--- src/rtl/cond_pkg.sv ---
// Shared types for the NZCV condition evaluator: condition codes, FSM states
// and flag bit positions.
package cond_pkg;

   typedef enum logic [3:0] {
      EQ = 4'h0, NE = 4'h1, CS = 4'h2, CC = 4'h3,
      MI = 4'h4, PL = 4'h5, VS = 4'h6, VC = 4'h7,
      HI = 4'h8, LS = 4'h9, GE = 4'hA, LT = 4'hB,
      GT = 4'hC, LE = 4'hD, AL = 4'hE, NV = 4'hF
   } cond_e;

   typedef enum logic [1:0] {
      IDLE = 2'd0,
      WAIT = 2'd1,
      RESP = 2'd2
   } state_e;

   localparam int N_BIT = 3;
   localparam int Z_BIT = 2;
   localparam int C_BIT = 1;
   localparam int V_BIT = 0;

endpackage

--- src/rtl/cond_decode.sv ---
// Purely combinational condition-code check against an NZCV nibble.
// Shared with the execute unit so both agree on the decode table.
module cond_decode
   import cond_pkg::*;
(
   input  logic [3:0] cond,
   input  logic [3:0] nzcv,
   output logic       pass
);

   logic n;
   logic z;
   logic c;
   logic v;

   assign n = nzcv[N_BIT];
   assign z = nzcv[Z_BIT];
   assign c = nzcv[C_BIT];
   assign v = nzcv[V_BIT];

   always_comb begin
      pass = 1'b0;
      case (cond_e'(cond))
         EQ: pass = z;
         NE: pass = !z;
         CS: pass = c;
         CC: pass = !c;
         MI: pass = n;
         PL: pass = !n;
         VS: pass = v;
         VC: pass = !v;
         HI: pass = c & !z;
         LS: pass = !c | z;
         GE: pass = (n == v);
         LT: pass = (n != v);
         GT: pass = !z & (n == v);
         LE: pass = z | (n != v);
         AL: pass = 1'b1;
         NV: pass = 1'b0;
      endcase
   end

endmodule

--- src/rtl/cond_evaluator.sv ---
// Evaluates a conditional request against the architecturally current NZCV,
// snooping the flags write port to cover its two-cycle write-to-visible gap.
//
//   state | meaning
//   ------+-------------------------------------------------------------
//   IDLE  | ready for a request; evaluates immediately unless stalling
//   WAIT  | FORWARD=0 only: flag update in flight, wait for it to land
//   RESP  | result held on resp_* until the consumer takes it
module cond_evaluator
   import cond_pkg::*;
#(
   parameter int FORWARD = 1,
   parameter int TAG_W   = 4,
   parameter int CNT_W   = 16
)
(
   input  logic             CLOCK_50,
   input  logic             RESET_N,
   input  logic [3:0]       flags,
   input  logic [3:0]       NZCV,
   input  logic             CNTRL_update_en,
   input  logic             req_valid,
   input  logic [3:0]       req_cond,
   input  logic [TAG_W-1:0] req_tag,
   output logic             req_ready,
   output logic             resp_valid,
   output logic             resp_pass,
   output logic [TAG_W-1:0] resp_tag,
   input  logic             resp_ready,
   output logic [CNT_W-1:0] eval_count,
   output logic [CNT_W-1:0] stall_count
);

   state_e     state;
   state_e     state_nxt;
   logic       pipe0;
   logic [3:0] shadow;
   logic [3:0] cond_q;
   logic       pending;
   logic [3:0] eff_flags;
   logic [3:0] dec_cond;
   logic       dec_pass;
   logic       load_resp;
   logic       accept;

   assign pending = CNTRL_update_en | pipe0;

   // Newest in-flight write wins; the flags port is only trusted once both
   // pipeline slots are empty.
   always_comb begin
      eff_flags = flags;
      if (FORWARD != 0) begin
         if (CNTRL_update_en) begin
            eff_flags = NZCV;
         end else if (pipe0) begin
            eff_flags = shadow;
         end
      end
   end

   assign dec_cond = (state == IDLE) ? req_cond : cond_q;

   cond_decode u_decode (
      .cond (dec_cond),
      .nzcv (eff_flags),
      .pass (dec_pass)
   );

   assign req_ready  = (state == IDLE);
   assign resp_valid = (state == RESP);
   assign accept     = req_valid & req_ready;

   always_comb begin
      state_nxt = state;
      load_resp = 1'b0;
      case (state)
         IDLE: begin
            if (req_valid) begin
               if ((FORWARD == 0) && pending) begin
                  state_nxt = WAIT;
               end else begin
                  state_nxt = RESP;
                  load_resp = 1'b1;
               end
            end
         end
         WAIT: begin
            if (!pending) begin
               state_nxt = RESP;
               load_resp = 1'b1;
            end
         end
         RESP: begin
            if (resp_ready) begin
               state_nxt = IDLE;
            end
         end
         default: state_nxt = IDLE;
      endcase
   end

   always_ff @(posedge CLOCK_50 or negedge RESET_N) begin
      if (!RESET_N) begin
         state       <= IDLE;
         pipe0       <= 1'b0;
         shadow      <= 4'b0000;
         cond_q      <= 4'b0000;
         resp_pass   <= 1'b0;
         resp_tag    <= '0;
         eval_count  <= '0;
         stall_count <= '0;
      end else begin
         state <= state_nxt;
         pipe0 <= CNTRL_update_en;
         if (CNTRL_update_en) begin
            shadow <= NZCV;
         end
         if (accept) begin
            cond_q   <= req_cond;
            resp_tag <= req_tag;
         end
         if (load_resp) begin
            resp_pass <= dec_pass;
         end
         if ((state == WAIT) && (stall_count != {CNT_W{1'b1}})) begin
            stall_count <= stall_count + 1'b1;
         end
         if ((state == RESP) && resp_ready && (eval_count != {CNT_W{1'b1}})) begin
            eval_count <= eval_count + 1'b1;
         end
      end
   end

endmodule

--- config.mk ---
export PLATFORM = ihp-sg13g2
export DESIGN_NAME = cond_evaluator
export DESIGN_NICKNAME = d
export VERILOG_FILES = /design/src/rtl/cond_pkg.sv /design/src/rtl/cond_decode.sv /design/src/rtl/cond_evaluator.sv
export SDC_FILE = /design/constraint.sdc
export NUM_CORES = 1
export LEC_CHECK = 0
export BUFFER_PORTS_ARGS = -buffer_cell sg13g2_buf_1
export CAP_MARGIN = 40
export CORE_UTILIZATION = 41
export CTS_CLUSTER_DIAMETER = 200
export CTS_CLUSTER_SIZE = 6
export DETAILED_ROUTE_END_ITERATION = 10
export PLACE_DENSITY = 0.67
export SYNTH_ARGS = -nofsm -noshare
export SYNTH_HDL_FRONTEND = slang
export SYNTH_HIERARCHICAL = 1
export SYNTH_SLANG_ARGS = --single-unit
--- constraint.sdc ---
create_clock -name CLOCK_50 -period 1.9 [get_ports CLOCK_50]
set_input_delay 0.095 -clock CLOCK_50 [delete_from_list [all_inputs] [get_ports CLOCK_50]]
set_output_delay 0.095 -clock CLOCK_50 [all_outputs]
set_load 0.005 [all_outputs]
==> flow_summary.ini <==
[outcome]
outcome = finished, final reports clean

[final_layout]
final_util_pct = 48.6
final_cells = 233
syn2layout_area_growth_pct = 14.0
drive_gt1_share_pct = 4.72
diodes = 0
fin_nets = 255
design_area_um2 = 3450

[timing]
rsz0062_at_grt = false
fin_crit_sh_pct = 79.1
clock_skew_ns = 0.00273
setup_violations = 0
drv_slew = 0
finalHoldViolations = 0
tightestPinTransition_ns = 0.323
fmax_mhz = 665
slew_headroom_pct = 87.1
fin_crit_ns = 1.50
drv_fanout = 0
finalSetupTns_ns = 0

[routing]
drc = 0
drt-total-wl_um = 5450
wl_metal3_um = 2370
vias = 1276
top_layer_used = Metal4
route.metal4.wl_um = 22
route.detailed.wl_per_inst_um = 23.4
first_pass_iters = 4
drtIter0Drc = 66
drt-metal2-wl_um = 3050
viasPerCell = 5.48
final_antenna_net_count = 0

[hold_path]
hold_path_startpoint = req_valid
hold_path_depth = 3
holdPathEnd = state[1]
worst_hold_path_type = in -> reg

[setup_path]
rr_worst_depth = 9
path_max_fanout = 8
endpoint_kind = register
cp_top_family = buffers and inverters
crit_top_cell = o21ai_1
crit_chain = dlygate4sd3_1 -> buf_1 -> buf_1 -> nand2_1 -> o21ai_1 -> xor2_1 -> mux2_2 -> o21ai_1 -> o21ai_1 -> o21ai_1 -> mux2_1
critical_path_buf_inv_count = 3
required_ns = 2.01
r2r_start = pipe0
r2r_end = resp_pass
worstSetupPathType = in -> reg
r2r_slack_ns = 0.54
crit_slowest_cell = dlygate4sd3_1
arrival_ns = 1.61
slowest_delay_ns = 0.34
crit_path_start_kind = primary input

[global_routing]
groute.usage.overall_pct = 5.54
antenna_found_initial = 0
grt_pass1_wl_um = 8600
grt_max_degree = 9
grt_pass1_vias = 1419
globalRouteOverflowTotal = 0

[power]
vdd_drop_max_mv = 2.73
p_per_area_nw_per_um2 = 489
leakage_nw = 239

[cts]
tritoncts = done
clock-sinks = 31
clk_pin_slew_ns = 0.04
post_cts.repair.setup_buffers = 0
insertion_delay_ns = 0.22
htreeDepth = 3
clock-root-buffer = buf_4
clk_path_buf_depth = 2
numCtsBuffers = 9

[synthesis]
synth-xor-area-share_pct = 4.79
synth.distinct_cells = 25
synth.avg_cell_area_um2 = 17.1
synth_compound_area_share_pct = 10.4
synth_ff_type = dfrbpq_1
yosysWarningCount = 4
synth_top_cell_area_share_pct = 50.2
synth.area.top_cells = dfrbpq_1 (50%), mux2_1 (9.6%), o21ai_1 (5.1%)
ys_seq_area_share_pct = 50.2
synth.cell_area_um2 = 3030
syn_inst = 177
yosys_register_bits = 31
synth_area_leader_cell = dfrbpq_1
synth_comb_area_leader = simple AND/OR/NAND/NOR gates
synthSimpleGateAreaFrac_pct = 15.2
muxShareOfSynthArea_pct = 10.2

[place]
gp_congestion = 0.487
io_buffers = 43
dpl_cell_area_um2 = 3300
dpl.cell_count = 222
dpl.hpwl_um = 4270

[floorplanning]
start_util_pct = 42.6
num_io_pins = 60
core_area_um2 = 7110
rows = 22
die_y_um = 121
well_tap_count = 0
die_w_um = 121
dieArea_um2 = 14600

[run]
drv_cap = 0
==> synthesized netlist by cell type (all sizes together) (5+ instances only) <==
cell / count
and2: 5
nand3: 6
nor2b: 6
nand4: 6
nand2: 14
xnor2: 9
nor2: 8
mux2: 17
o21ai: 17
a21oi: 12
buf: 21
dfrbpq: 31
inv: 12
==> how the worst max path moves through the flow <==
stage / start / end / slack, ns / depth (start not counted)
2_1_floorplan: pipe0 / resp_pass / 0.69 / 9
3_3_place_gp: CNTRL_update_en / resp_pass / 0.58 / 10
3_5_place_dp: CNTRL_update_en / resp_pass / 0.55 / 10
4_1_cts: pipe0 / resp_pass / 0.54 / 9
5_1_grt: CNTRL_update_en / resp_pass / 0.26 / 11
6_report: CNTRL_update_en / resp_pass / 0.40 / 11
==> metrics by stage <==
| step | setup WS, ns | power (mW) | hold WS, ns |
|---|---|---|---|
| final | 0.397 | 1.69 | 0.0469 |
| after global placement | 0.582 | 1.37 | 0.237 |
| after CTS | 0.545 | 1.71 | 0.000799 |
| after floorplan | 0.689 | 1.29 | 0.127 |
| after global routing | 0.258 | 1.79 | 0.0324 |
| after detailed placement | 0.547 | 1.37 | 0.244 |
==> registers in the layout (all words and copies together) (netlist names) <==
name and count:
pipe0 1, eval_count 16, resp_pass 1, cond_q 4
shadow 4, resp_tag 4, state 1
==> cell families (layout without fill, tap and decap cells) <==
group                  count (synthesis)  in the layout
AO/OA/AOI/OAI                         33             33
XOR/XNOR                              10             10
buffers and inverters                 33             74
flip-flops                            31             31
multiplexers                          17             17
other                                  1             16
AND/OR/NAND/NOR                       52             52
==> area by class of cell <==
class / instances / area, µm²
inverter: 12 / 65.3
sequential: 31 / 1520
timing repair buffer: 52 / 386
multi-input combinational: 112 / 1230
clock buffer: 9 / 131
clock inverter: 1 / 5.44
tie: 16 / 116
fill: 440 / 3650
==> timing repair <==
item                       in CTS  in global routing
setup endpoints to repair       0                  0
hold endpoints to repair        0                  1
gates resized for setup         0                  0
hold buffers                    0                  1
==> power by group <==
part,switching (mW),total [mW],internal (mW)
Sequential,0.0637,1.09,1.03
Clock,0.152,0.326,0.174
Combinational,0.134,0.271,0.137
Total,0.349,1.69,1.34
==> metal layers <==
metal   GRT usage [%]  vias up
Metal4              0        0
Metal5              0        -
Metal2           13.6      560
Metal3           9.02        4
Metal1              -      712
==> worst min-delay path, stage by stage <==
cell,delay (ns)
buf_1,0.06
nand2_1,0.04
o21ai_1,0.04
==> layout by cell type, fill, tap and decap left out <==
| cell | Yosys | layout |
|---|---|---|
| nand4_1 | 6 | 6 |
| and4_1 | 1 | 1 |
| nor4_1 | 1 | 1 |
| nand2_1 | 14 | 14 |
| nor3_2 | 1 | 1 |
| a21oi_1 | 12 | 12 |
| mux2_2 | 1 | 1 |
| a22oi_1 | 2 | 2 |
| inv_1 | 12 | 13 |
| nor3_1 | 3 | 3 |
| o21ai_1 | 17 | 17 |
| dfrbpq_1 | 31 | 31 |
| or3_1 | 1 | 1 |
| mux2_1 | 16 | 16 |
| nor2_1 | 8 | 8 |
| dlygate4sd3_1 | 0 | 1 |
| xor2_1 | 1 | 1 |
| a221oi_1 | 2 | 2 |
| nor2b_1 | 6 | 6 |
| and2_1 | 5 | 5 |
| nand3_1 | 6 | 6 |
| xnor2_1 | 9 | 9 |
| buf_4 | 0 | 9 |
| tielo | 1 | 16 |
| buf_1 | 19 | 51 |
Note: power is estimated with default switching activity, not from simulation.
